### config.mk
export PLATFORM = ihp-sg13g2
export DESIGN_NAME = sram_port_arbiter
export DESIGN_NICKNAME = d
export VERILOG_FILES = /design/src/rtl/sram_port_arbiter.sv
export SDC_FILE = /design/constraint.sdc
export NUM_CORES = 1
export LEC_CHECK = 0
export BUFFER_PORTS_ARGS = -buffer_cell sg13g2_buf_2
export CAP_MARGIN = 25
export CORE_ASPECT_RATIO = 1.75
export CORE_MARGIN = 20
export CORE_UTILIZATION = 53
export DETAILED_ROUTE_END_ITERATION = 16
export GPL_ROUTABILITY_DRIVEN = 0
export PLACE_DENSITY = 0.95
export REMOVE_ABC_BUFFERS = 1
export SKIP_CTS_REPAIR_TIMING = 1
export SLEW_MARGIN = 0
export SYNTH_ARGS = -nofsm -noshare
export SYNTH_HDL_FRONTEND = slang
export SYNTH_SLANG_ARGS = --single-unit
### constraint.sdc
create_clock -name clk -period 8.71 [get_ports clk]
set_input_delay 1.3065 -clock clk [delete_from_list [all_inputs] [get_ports clk]]
set_output_delay 1.3065 -clock clk [all_outputs]
set_load 0.1 [all_outputs]
### src/rtl/sram_port_arbiter.sv
// Two-port arbiter in front of the single SRAM controller: picks a requester,
// latches its command, drives the controller and returns ready/read data per port.
module sram_port_arbiter #(
  parameter int ADDR_W  = 32,
  parameter int WDATA_W = 32,
  parameter int RDATA_W = 64,
  parameter int FAIR    = 1
) (
  input  logic               clk,
  input  logic               rst,
  input  logic               req0_rd,
  input  logic               req0_wr,
  input  logic [ADDR_W-1:0]  req0_addr,
  input  logic [WDATA_W-1:0] req0_wdata,
  output logic [RDATA_W-1:0] req0_rdata,
  output logic               req0_ready,
  input  logic               req1_rd,
  input  logic               req1_wr,
  input  logic [ADDR_W-1:0]  req1_addr,
  input  logic [WDATA_W-1:0] req1_wdata,
  output logic [RDATA_W-1:0] req1_rdata,
  output logic               req1_ready,
  output logic               mem_rd_en,
  output logic               mem_wr_en,
  output logic [ADDR_W-1:0]  mem_addr,
  output logic [WDATA_W-1:0] mem_wdata,
  input  logic [RDATA_W-1:0] mem_rdata,
  input  logic               mem_ready,
  output logic [1:0]         grant
);

  typedef enum logic [1:0] {
    IDLE  = 2'd0,
    BUSY0 = 2'd1,
    BUSY1 = 2'd2
  } state_e;

  state_e             state_q;
  logic               last_grant_q;
  logic               rd_en_q;
  logic               wr_en_q;
  logic [ADDR_W-1:0]  addr_q;
  logic [WDATA_W-1:0] wdata_q;
  logic [RDATA_W-1:0] rdata0_q;
  logic [RDATA_W-1:0] rdata1_q;
  logic [1:0]         grant_q;

  logic               want0;
  logic               want1;
  logic               start_d;
  logic               pick1_d;
  logic               sel_rd_d;
  logic [ADDR_W-1:0]  sel_addr_d;
  logic [WDATA_W-1:0] sel_wdata_d;

  assign want0   = req0_rd | req0_wr;
  assign want1   = req1_rd | req1_wr;
  assign start_d = want0 | want1;

  // NOTE: every output of a combinational block gets a default first, so no path leaves it unassigned and no latch is inferred.
  always_comb begin
    pick1_d     = want1;
    sel_rd_d    = req0_rd;
    sel_addr_d  = req0_addr;
    sel_wdata_d = req0_wdata;
    if (want0 && want1) begin
      // Round-robin hands contention to the port that was not served last.
      pick1_d = (FAIR != 0) ? ~last_grant_q : 1'b0;
    end
    if (pick1_d) begin
      sel_rd_d    = req1_rd;
      sel_addr_d  = req1_addr;
      sel_wdata_d = req1_wdata;
    end
  end

  // NOTE: sequential state uses non-blocking assignments so every register samples pre-edge values.
  always_ff @(posedge clk or posedge rst) begin
    if (rst) begin
      state_q      <= IDLE;
      last_grant_q <= 1'b1;
      rd_en_q      <= 1'b0;
      wr_en_q      <= 1'b0;
      addr_q       <= '0;
      wdata_q      <= '0;
      rdata0_q     <= '0;
      rdata1_q     <= '0;
      grant_q      <= 2'b00;
    end else begin
      case (state_q)
        IDLE: begin
          if (start_d) begin
            state_q <= pick1_d ? BUSY1 : BUSY0;
            grant_q <= pick1_d ? 2'b10 : 2'b01;
            // A port asserting both rd and wr is served as a read.
            rd_en_q <= sel_rd_d;
            wr_en_q <= ~sel_rd_d;
            addr_q  <= sel_addr_d;
            wdata_q <= sel_wdata_d;
          end
        end
        BUSY0, BUSY1: begin
          if (mem_ready) begin
            state_q      <= IDLE;
            grant_q      <= 2'b00;
            rd_en_q      <= 1'b0;
            wr_en_q      <= 1'b0;
            last_grant_q <= (state_q == BUSY1);
            if (rd_en_q) begin
              if (state_q == BUSY1) rdata1_q <= mem_rdata;
              else                  rdata0_q <= mem_rdata;
            end
          end
        end
        default: state_q <= IDLE;
      endcase
    end
  end

  assign req0_ready = ~want0 | ((state_q == BUSY0) & mem_ready);
  assign req1_ready = ~want1 | ((state_q == BUSY1) & mem_ready);
  assign req0_rdata = rdata0_q;
  assign req1_rdata = rdata1_q;
  assign mem_rd_en  = rd_en_q;
  assign mem_wr_en  = wr_en_q;
  assign mem_addr   = addr_q;
  assign mem_wdata  = wdata_q;
  assign grant      = grant_q;

endmodule

# --- Yosys cells after proc, flatten, opt, wreduce, memory -nomap -nowiden ---
# Cells that the tools add are included.
# Widths: inputs -> output; s select.
word_totals:
  regBits: 199
  inputBits: 199
  out_inout_bits: 198
  elab_cells: 49
op_classes:
  eq_ne: 4
  n_mux: 14
  bitwise_logic: 12
  n_reduce_logical: 10
op_table:
  columns: ["operator", "count"]
  rows:
  - ["$mux 32", 2]
  - ["$pmux 2 s2", 2]
  - ["$reduce_and 4->1", 2]
  - ["$mux 2", 3]
  - ["$reduce_and 2->1", 3]
  - ["$mux 1", 5]
  - ["$not 1->1", 5]
  - ["$or 1x1->1", 5]
  - ["$ne 2x2->1 const B", 2]
  - ["$pmux 1 s2", 2]
  - ["$reduce_and 3->1", 1]
  - ["$and 1x1->1", 2]
  - ["$eq 2x1->1 const B", 1]
  - ["$eq 2x2->1 const B", 1]
  - ["$logic_not 2->1", 1]
  - ["$reduce_bool 2->1", 1]
  - ["$reduce_or 2->1", 1]
  - ["$logic_and 1x1->1", 1]

# --- Longest topological paths before layout ---
# Gate-level depths: netlist of the first run.
logic_depth:
  word_depth: 7
  ltp_mapped: 8

# --- Least setup slack after synthesis of the first run ---
# OpenSTA, ideal clock, no wires.
synth_timing:
  path_type: "input -> output"
  start: "input mem_ready"
  end: "output req1_ready"
  arrival_time_ns: 2.217
  t_required_ns: 7.404
  slack_ns: 5.187
  stages: 3
  n_path_buf: 1
  path_cell_list: "buf_8 -> nand2_1 -> o21ai_1"
synth_via:
  elab_chain_len: 2
synth_lines:
  columns: ["item", "line_no", "text"]
  rows:
  - ["from (decl)", "28", "input logic mem_ready,"]
  - ["$and 1x1->1", "121", "assign req1_ready = ~want1 | ((state_q == BUSY1) & mem_ready);"]
  - ["$or 1x1->1", "121", null]
  - ["to (decl)", "22", "output logic req1_ready,"]
# Every way passes these cells.

# --- Worst setup path in the final report of the first run ---
# Ends and elaborated chain as after synthesis.

==> results of run 1 <==
[logic make-up after synthesis]
| kind of cell | count (synthesis) | synth area share [%] |
|---|---|---|
| flip-flops | 199 | 61.4 |
| AND/OR/NAND/NOR | 83 | 4.03 |
| buffers and inverters | 116 | 10.6 |
| multiplexers | 130 | 14.9 |
| AO/OA/AOI/OAI | 145 | 9.06 |
[through the flow]
step	setup WS, ns	cell area, µm²	power [µW]	hold WS [ns]	util (%)
after floorplan	3.66	14600	4100	0.307	-
after global placement	5.55	18800	4510	0.276	64.6
after detailed placement	5.52	18800	4580	0.281	64.6
after CTS	5.53	20400	5420	0.289	69.9
after global routing	5.45	20400	5580	0.311	69.9
final	5.52	20400	5420	0.290	69.9
[final cells by class]
class,count,area (µm²),share of cell area (%)
Sequential cell,199,9750,47.9
Multi-Input combinational cell,358,4440,21.8
Timing Repair Buffer,488,4260,20.9
Clock buffer,49,1500,7.39
Inverter,69,376,1.84
Clock inverter,7,38.1,0.187
[how the worst max path moves through the flow]
| stage | from | endpoint | cells after the start |
|---|---|---|---|
| 2_1_floorplan | req1_rd | grant[0] | 4 |
| 3_3_place_gp | mem_ready | req1_ready | 4 |
| 5_1_grt | mem_ready | req1_ready | 4 |
| 3_5_place_dp | req1_rd | mem_addr[16] | 10 |
| 6_report | mem_ready | req1_ready | 4 |
| 4_1_cts | mem_ready | req1_ready | 4 |
[layout by cell type (no fill, tap or decap), types with 2 or more instances in the layout]
cell	instances
buf_2	396
dfrbpq_1	199
mux2_1	130
buf_1	92
inv_1	76
a21oi_1	69
nand2_1	65
a22oi_1	64
buf_8	33
buf_16	16
o21ai_1	10
nor2_1	6
nand3_1	3
nand2b_1	2
[critical path, cell delays in order]
cell     delay, ns
buf_2         0.10
nand2_1       0.12
o21ai_1       0.12
buf_2         0.24
[per-layer routing]
metal,GRT usage [%],vias up,share of wire [%]
Metal5,0,-,0.0097
Metal4,0.799,2,5.1
Metal3,17.9,288,45
Metal2,29.7,3438,50
Metal1,-,3467,-
[sequential cells by signal (all words and copies together) (netlist names)]
signal	count
last_grant_q	1
grant	2
req1_rdata	64
state_q	2
mem_wr_en	1
mem_addr	32
req0_rdata	64
mem_rd_en	1
mem_wdata	32
[cells in the mapped netlist, drive strengths merged]
library cell | count | area share [%]
a22oi | 64 | 4.4
dfrbpq | 199 | 61
inv | 69 | 2.4
and2 | 1 | 0.057
nor2 | 6 | 0.27
and3 | 1 | 0.080
o21ai | 10 | 0.57
nand2 | 65 | 3.0
nand2b | 2 | 0.11
a21oi | 70 | 4.0
nand3 | 3 | 0.17
nor3 | 1 | 0.10
nor2b | 2 | 0.14
a21o | 1 | 0.080
buf | 47 | 8.3
mux2 | 130 | 15
or2 | 2 | 0.13
[power by group]
part	switching [µW]	internal (µW)
registers	173	1860
clock network	277	547
logic	2000	556
==> key figures, run 1 <==
Outcome
  • Status: finished, violations left
  • Violated checks: fanout limit

GRT
  • Antenna violations before repair: 0
  • Largest net degree at the start of global routing: 17
  • Grt total ovfl: 0
  • Total track usage: 11.8%
  • First-pass GRT wire length: approximately 59000 µm
  • Vias in the first global route: about 7300

STA
  • TNS Setup: 0 ns
  • Setup violations, final: 0
  • Final Hold Vio Count: 0
  • Setup Skew: 0.00674 ns
  • Pin slew with the least headroom to its limit: 0.367 ns
  • Fin crit period: 3.19 ns
  • Maximum clock frequency: around 310 MHz
  • Setup repair after global routing missed its margin: no
  • Tcrit/Tclk final: between 30% and 40%
  • Relative slew slack: 85.3%
  • Pins Over Slew Limit: 0
  • Max-fanout violation count: 1

Route
  • DRT iter0 DRCs: approximately 490
  • Final WL: 41400 µm
  • WL Metal2: 20800 µm
  • Via count: around 7200
  • WL/cell: ~35 µm
  • Drt pass-1 iters: 4
  • Routed Antenna Nets: 0
  • Residual DRC count: 0
  • Average vias per placed instance: 6.15
  • Metal4 wire len: 2090 µm
  • WL Metal3: 18600 µm

Cells and area
  • Finished Layout Cells: 1170
  • Filler instances: 1140
  • Synth-to-Final Area Change: 28.3%
  • Diode count: 0
  • Layout net count: 1364
  • Fraction of layout cells with a size suffix above 1: between 30% and 40%

Synthesis
  • Syn. warnings: 1
  • Synth Register Bits: 199
  • Sequential area share after synthesis: 61.4%
  • Synth cell types: 24
  • Syn avg cell area: approximately 24 µm²
  • Post-Synthesis Cells: 673
  • Synthesized area: 15900 µm²

Clocking
  • Clock sinks: 199
  • CTS H-tree depth: 5
  • CTS Buf Count: 49
  • Worst skew pair latency: around 0.37 ns
  • CTS tree: built
  • Root Driver: buf_8
  • Clock-pin slew on the worst setup and hold paths: 0.03 ns
  • Clock Path Buffers: 3

Min path
  • Hold Path Depth: 2
  • Hold WC Path Type: flip-flop to flip-flop
  • Worst hold start: mem_wr_en
  • Hold path endpoint: mem_wr_en

Setup path
  • CP Class: primary input to output port
  • End of the worst register-to-register path: req0_rdata[16]
  • Register-to-register setup slack: 6.65 ns
  • Worst Path Required: between 7 and 8 ns
  • Reg2Reg Depth: 7
  • Startpoint types: primary input
  • Worst r2r src: state_q[0]
  • CP max FO: 8
  • Crit path DAT: roughly 1.9 ns
  • CP endpoint kind: output port

Floorplan
  • I/O Pins: 397
  • Die span in y: 269 µm
  • Die width: 171 µm
  • Core ar.: around 29000 µm²
  • Row count: 59
  • DIE AREA: about 46000 µm²
  • Initial Utilization: 54.5%
  • TAP cells: 0

Place
  • Dpl hpwl: 33400 µm
  • Placed insts: 1114
  • Port buffer count: 396

Flow run
  • Maxcap violations: 0

Power
  • PD cells: 266 nW/µm²
  • Leak: 0.745 µW
  • Max VDD drop: 0.00193 V
Note: power is estimated with default switching activity, not from simulation.
==> run 2: changes to the inputs <==
- CORE_UTILIZATION: 53 -> 45
- PLACE_DENSITY: 0.95 -> 0.91
- clock period: 8.71 -> 2.8 ns (I/O delays scaled with it)
==> run 2 against run 1 <==
Critical path type is now flip-flop to flip-flop. Sequential share of layout area fell by 0.19 points. Core utilization fell by 11 points. Wire length fell by 2.1%. Die area rose by 14%. Cell count rose by 0.77%. The run still ends with fanout limit unresolved. Clock power rose to 3.1 times the previous value. Critical path depth rose by 2.
==> key figures, run 2 (same netlist as run 1, synthesis figures left out) <==
Route
  • DRT iter0 DRCs: 495
  • Residual DRC count: 0
  • Average vias per placed instance: about 6.0
  • Via count: 7019
  • Drt pass-1 iters: 5
  • WL/cell: ~34 µm
  • Routed Antenna Nets: 0
  • Final WL: 40600 µm

Clocking
  • CTS Buf Count: 49
  • Clock Path Buffers: 3
  • Clock-pin slew on the worst setup and hold paths: 0.03 ns
  • Root Driver: buf_8
  • CTS H-tree depth: 5
  • Worst skew pair latency: ~0.37 ns
  • CTS tree: built
  • Clock sinks: 199

GRT
  • Metal2 usage: between 20% and 30%
  • Largest net degree at the start of global routing: 17
  • Total track usage: 10.2%
  • Metal3 GRT Util: 16.1%
  • Grt total ovfl: 0
  • GR Layer Usage Metal4: 0.456%
  • First-pass GRT wire length: 59500 µm
  • Vias in the first global route: approximately 7400
  • Top Usage Layer GRT: Metal2
  • Antenna violations before repair: 0

Floorplan
  • Die span in y: 288 µm
  • Row count: 65
  • DIE AREA: 52500 µm²
  • Die width: 182 µm
  • Initial Utilization: 45.6%
  • TAP cells: 0
  • I/O Pins: 397
  • Core ar.: about 35000 µm²

STA
  • Pins Over Slew Limit: 0
  • Maximum clock frequency: 611 MHz
  • Pin slew with the least headroom to its limit: ~0.57 ns
  • Fin crit period: 1.64 ns
  • Setup Skew: 0.00836 ns
  • Tcrit/Tclk final: 58.4%
  • Max-fanout violation count: 1
  • Setup violations, final: 0
  • Setup repair after global routing missed its margin: no
  • Final hold slack: 0.219 ns
  • Final Hold Vio Count: 0
  • Relative slew slack: 77.2%

Power
  • Switching share of power: 45.0%
  • Leak: 1.09 µW
  • Max VDD drop: between 0.01 and 0.015 V
  • Seq pwr share: 37.5%
  • Int Pwr: between 9000 and 10000 µW
  • Clk pwr share: 15.3%
  • Combinational share of power: between 40% and 50%
  • PD cells: 822 nW/µm²
  • Total power: around 17000 µW
  • Sw Pwr: ~7600 µW

Setup path
  • Startpoint types: flip-flop
  • Crit path from: state_q[0]
  • Worst Path Required: 3.04 ns
  • CP Class: flip-flop to flip-flop
  • CP max FO: 8
  • Crit path DAT: 1.88 ns
  • CP endpoint kind: flip-flop
  • Worst r2r src: state_q[0]

Place
  • Placed Area: between 15000 and 20000 µm²
  • Dpl hpwl: 32900 µm
  • Port buffer count: 396

Flow run
  • Maxcap violations: 0

Cells and area
  • Most frequent cells in the layout: buf_2 (404), dfrbpq_1 (199), mux2_1 (130)
  • Layout net count: 1373
  • Filler instances: approximately 1600
  • Final instance area: about 20000 µm²
  • Leading cell type in the layout, fill and taps excluded: buf_2
  • Diode count: 0
  • Fraction of layout cells with a size suffix above 1: 38.8%
  • Post-Route Utilization: 58.8%
  • Synth-to-Final Area Change: 28.8%

Outcome
  • Violated checks: fanout limit
  • Status: finished, violations left

Min path
  • Worst hold start: req0_wdata[21]
  • Hold WC Path Type: primary input to flip-flop
==> run 2: power groups by stage <==
stage	combinational, µW	clock [µW]	sequential [µW]
floorplan	1810	0	11000
global placement	7780	0	6280
detailed placement	7910	0	6330
CTS	7940	2600	6310
global route	8200	2720	6410
finish	7930	2570	6310
==> run 2: final timing paths <==
path,to,slack [ns],depth (start not counted)
worst max-delay path,req0_rdata[31],1.16,6
worst min-delay path,mem_wdata[21],0.22,3
worst max register to register,req0_rdata[31],1.16,6
worst min register to register,mem_addr[28],0.30,2
max in group asynchronous,req1_rdata[0],1.56,5
min in group asynchronous,mem_addr[4],0.50,2
==> run 2: critical path, stage by stage, from the launching register on <==
cell and delay (ns):
dfrbpq_1 0.26, nor2b_2 0.19, and3_2 0.27, buf_2 0.19, buf_2 0.15, buf_1 0.22
mux2_1 0.23
==> run 2: routing by layer <==
layer	routed length [µm]	vias to the layer above
Metal3	18500	235
Metal2	20400	3286
Metal1	-	3496
Metal4	1660	2
Metal5	1	-
==> run 2: metrics by stage <==
stage,setup slack (ns),cells,setup TNS [ns]
6_report,1.16,1179,0
5_1_grt,1.07,1179,0
4_1_cts,1.17,1179,0
3_5_place_dp,0.930,1123,0
3_3_place_gp,0.979,1123,0
2_1_floorplan,-1.37,626,-329.44
==> run 2: area by class of cell <==
class	instances	area, µm²	share of cell area [%]
flip-flops and latches	199	9750	47.7
multi-input cells	358	4440	21.7
repair buffers	497	4340	21.2
clock buffers	49	1500	7.36
inverters	69	376	1.84
clock inverters	7	38.1	0.186
==> run 3: changes to the inputs <==
- CORE_UTILIZATION: 45 -> 49
- PLACE_DENSITY: 0.91 -> 0.94
- clock period: 2.8 -> 1.6 ns (I/O delays scaled with it)
==> run 3 against run 2 <==
The flow still finishes with violations (fanout limit). Power up 78%. Combinational power up 80%. Critical path type unchanged. Via count up 5.5%. Critical endpoint is now mem_addr[17]. Sequential share of layout area down 1.5 points. Largest cell class unchanged. Largest power group unchanged. Wire length up 5.1%. Sequential power up 76%.
==> key figures, run 3 (same netlist as run 1, synthesis figures left out) <==
Setup path
  • Register-to-register setup slack: 0.09 ns
  • Worst Path Required: 1.83 ns
  • CP Cell Sequence: o21ai_1 -> buf_8 -> buf_2 -> nand2_1 -> a22oi_1
  • Crit path max-delay family: compound AO/OA/AOI/OAI gates
  • Startpoint types: flip-flop
  • Crit path DAT: 1.74 ns
  • CP max FO: 6
  • CP endpoint kind: flip-flop
  • Buf/Inv on CP: 2
  • CP Class: flip-flop to flip-flop
  • Slowest CP cell: o21ai_1
  • Slowest stage delay, CP: 0.66 ns

Clocking
  • Clock sinks: 199
  • Clock Path Buffers: 3
  • CTS H-tree depth: 5
  • CTS Buf Count: 49
  • Worst skew pair latency: approximately 0.37 ns
  • Clock-pin slew on the worst setup and hold paths: ~0.030 ns
  • CTS tree: built
  • Root Driver: buf_8

STA
  • Pin slew with the least headroom to its limit: 0.855 ns
  • Tcrit/Tclk final: 94.5%
  • Pins Over Slew Limit: 0
  • Final Hold Vio Count: 0
  • Setup violations, final: 0
  • TNS Setup: 0 ns
  • Worst setup margin: 0.0876 ns
  • Max-fanout violation count: 1
  • Relative slew slack: between 60% and 70%
  • Fin crit period: 1.51 ns
  • Final hold slack: 0.0373 ns
  • Maximum clock frequency: 661 MHz
  • Setup repair after global routing missed its margin: no
  • Setup Skew: 0.0100 ns

Floorplan
  • Die span in y: 278 µm
  • Core ar.: 31800 µm²
  • Row count: 62
  • I/O Pins: around 400
  • TAP cells: 0
  • Die width: 176 µm
  • Initial Utilization: 49.9%
  • DIE AREA: 49000 µm²

Outcome
  • Violated checks: fanout limit
  • Status: finished, violations left

Cells and area
  • Most frequent cells in the layout: buf_2 (419), dfrbpq_1 (199), mux2_1 (130)
  • Diode count: 0
  • Leading cell type in the layout, fill and taps excluded: buf_2
  • Layout net count: 1408
  • Synth-to-Final Area Change: 32.8%
  • Fraction of layout cells with a size suffix above 1: 40.7%

Place
  • DP Worst Slack: -0.116 ns
  • Dpl hpwl: about 34000 µm
  • Port buffer count: 396

Route
  • WL/cell: 35.1 µm
  • Routed Antenna Nets: 0
  • DRT iter0 DRCs: 513
  • WL Metal2: 21600 µm
  • WL Metal3: a little under 20000 µm
  • Final WL: 42600 µm
  • Metal4 wire len: 1790 µm
  • Average vias per placed instance: between 6 and 7
  • Drt pass-1 iters: 4
  • Residual DRC count: 0
  • Via count: 7406

Power
  • Clk pwr share: 15.1%
  • Int Pwr: 16400 µW
  • Seq pwr share: 37.1%
  • Combinational share of power: 47.8%
  • Max VDD drop: 0.0198 V
  • Switching share of power: about 45%
  • PD cells: 1420 nW/µm²
  • Leak: 0.885 µW
  • Sw Pwr: between 10000 and 15000 µW

GRT
  • Largest net degree at the start of global routing: 17
  • Vias in the first global route: 7532
  • Antenna violations before repair: 0
  • Total track usage: 11.3%
  • Grt total ovfl: 0
  • First-pass GRT wire length: just over 60000 µm

Flow run
  • Maxcap violations: 0

Min path
  • Hold WC Path Type: primary input to flip-flop
[run 3: metal layers]
metal / part of all wire [%] / track usage [%]
Metal5: 0 / 0
Metal4: 4.2 / 0.518
Metal3: 45 / 17.8
Metal2: 51 / 28.0
[run 3: through the flow]
step | total power (µW) | cells | area [µm²] | utilization, %
after floorplan | 21800 | 626 | 14600 | -
after global placement | 24900 | 1150 | 19400 | 61.0
after detailed placement | 25300 | 1151 | 19400 | 61.0
after CTS | 29900 | 1207 | 21000 | 65.9
after global routing | 30700 | 1214 | 21100 | 66.2
final | 29900 | 1214 | 21100 | 66.2
[run 3: path summary, 6_finish.rpt]
kind                          startpoint              to  cells after the start
max                         last_grant_q    mem_addr[17]                      5
min                        req0_addr[18]    mem_addr[18]                      3
max reg2reg                 last_grant_q    mem_addr[17]                      5
min reg2reg                  mem_addr[8]     mem_addr[8]                      2
max in group asynchronous            rst  req0_rdata[38]                      4
min in group asynchronous            rst  req1_rdata[32]                      3
[run 3: cell type report]
type	count	area [µm²]
Inverter	69	376
Clock buffer	49	1500
Fill cell	1327	10700
Sequential cell	199	9750
Multi-Input combinational cell	358	4440
Clock inverter	7	38.1
Timing Repair Buffer	532	4980
[run 3: worst min-delay path: stages]
cell and delay, ns:
buf_2 0.06, nand2_1 0.03, a22oi_1 0.05
[run 3: power by group through the flow]
stage | clock (µW) | sequential (µW) | combinational (µW)
6_report | 4510 | 11100 | 14300
5_1_grt | 4760 | 11200 | 14700
4_1_cts | 4550 | 11100 | 14300
3_5_place_dp | 0 | 11100 | 14200
3_3_place_gp | 0 | 11000 | 13900
2_1_floorplan | 0 | 19100 | 2730
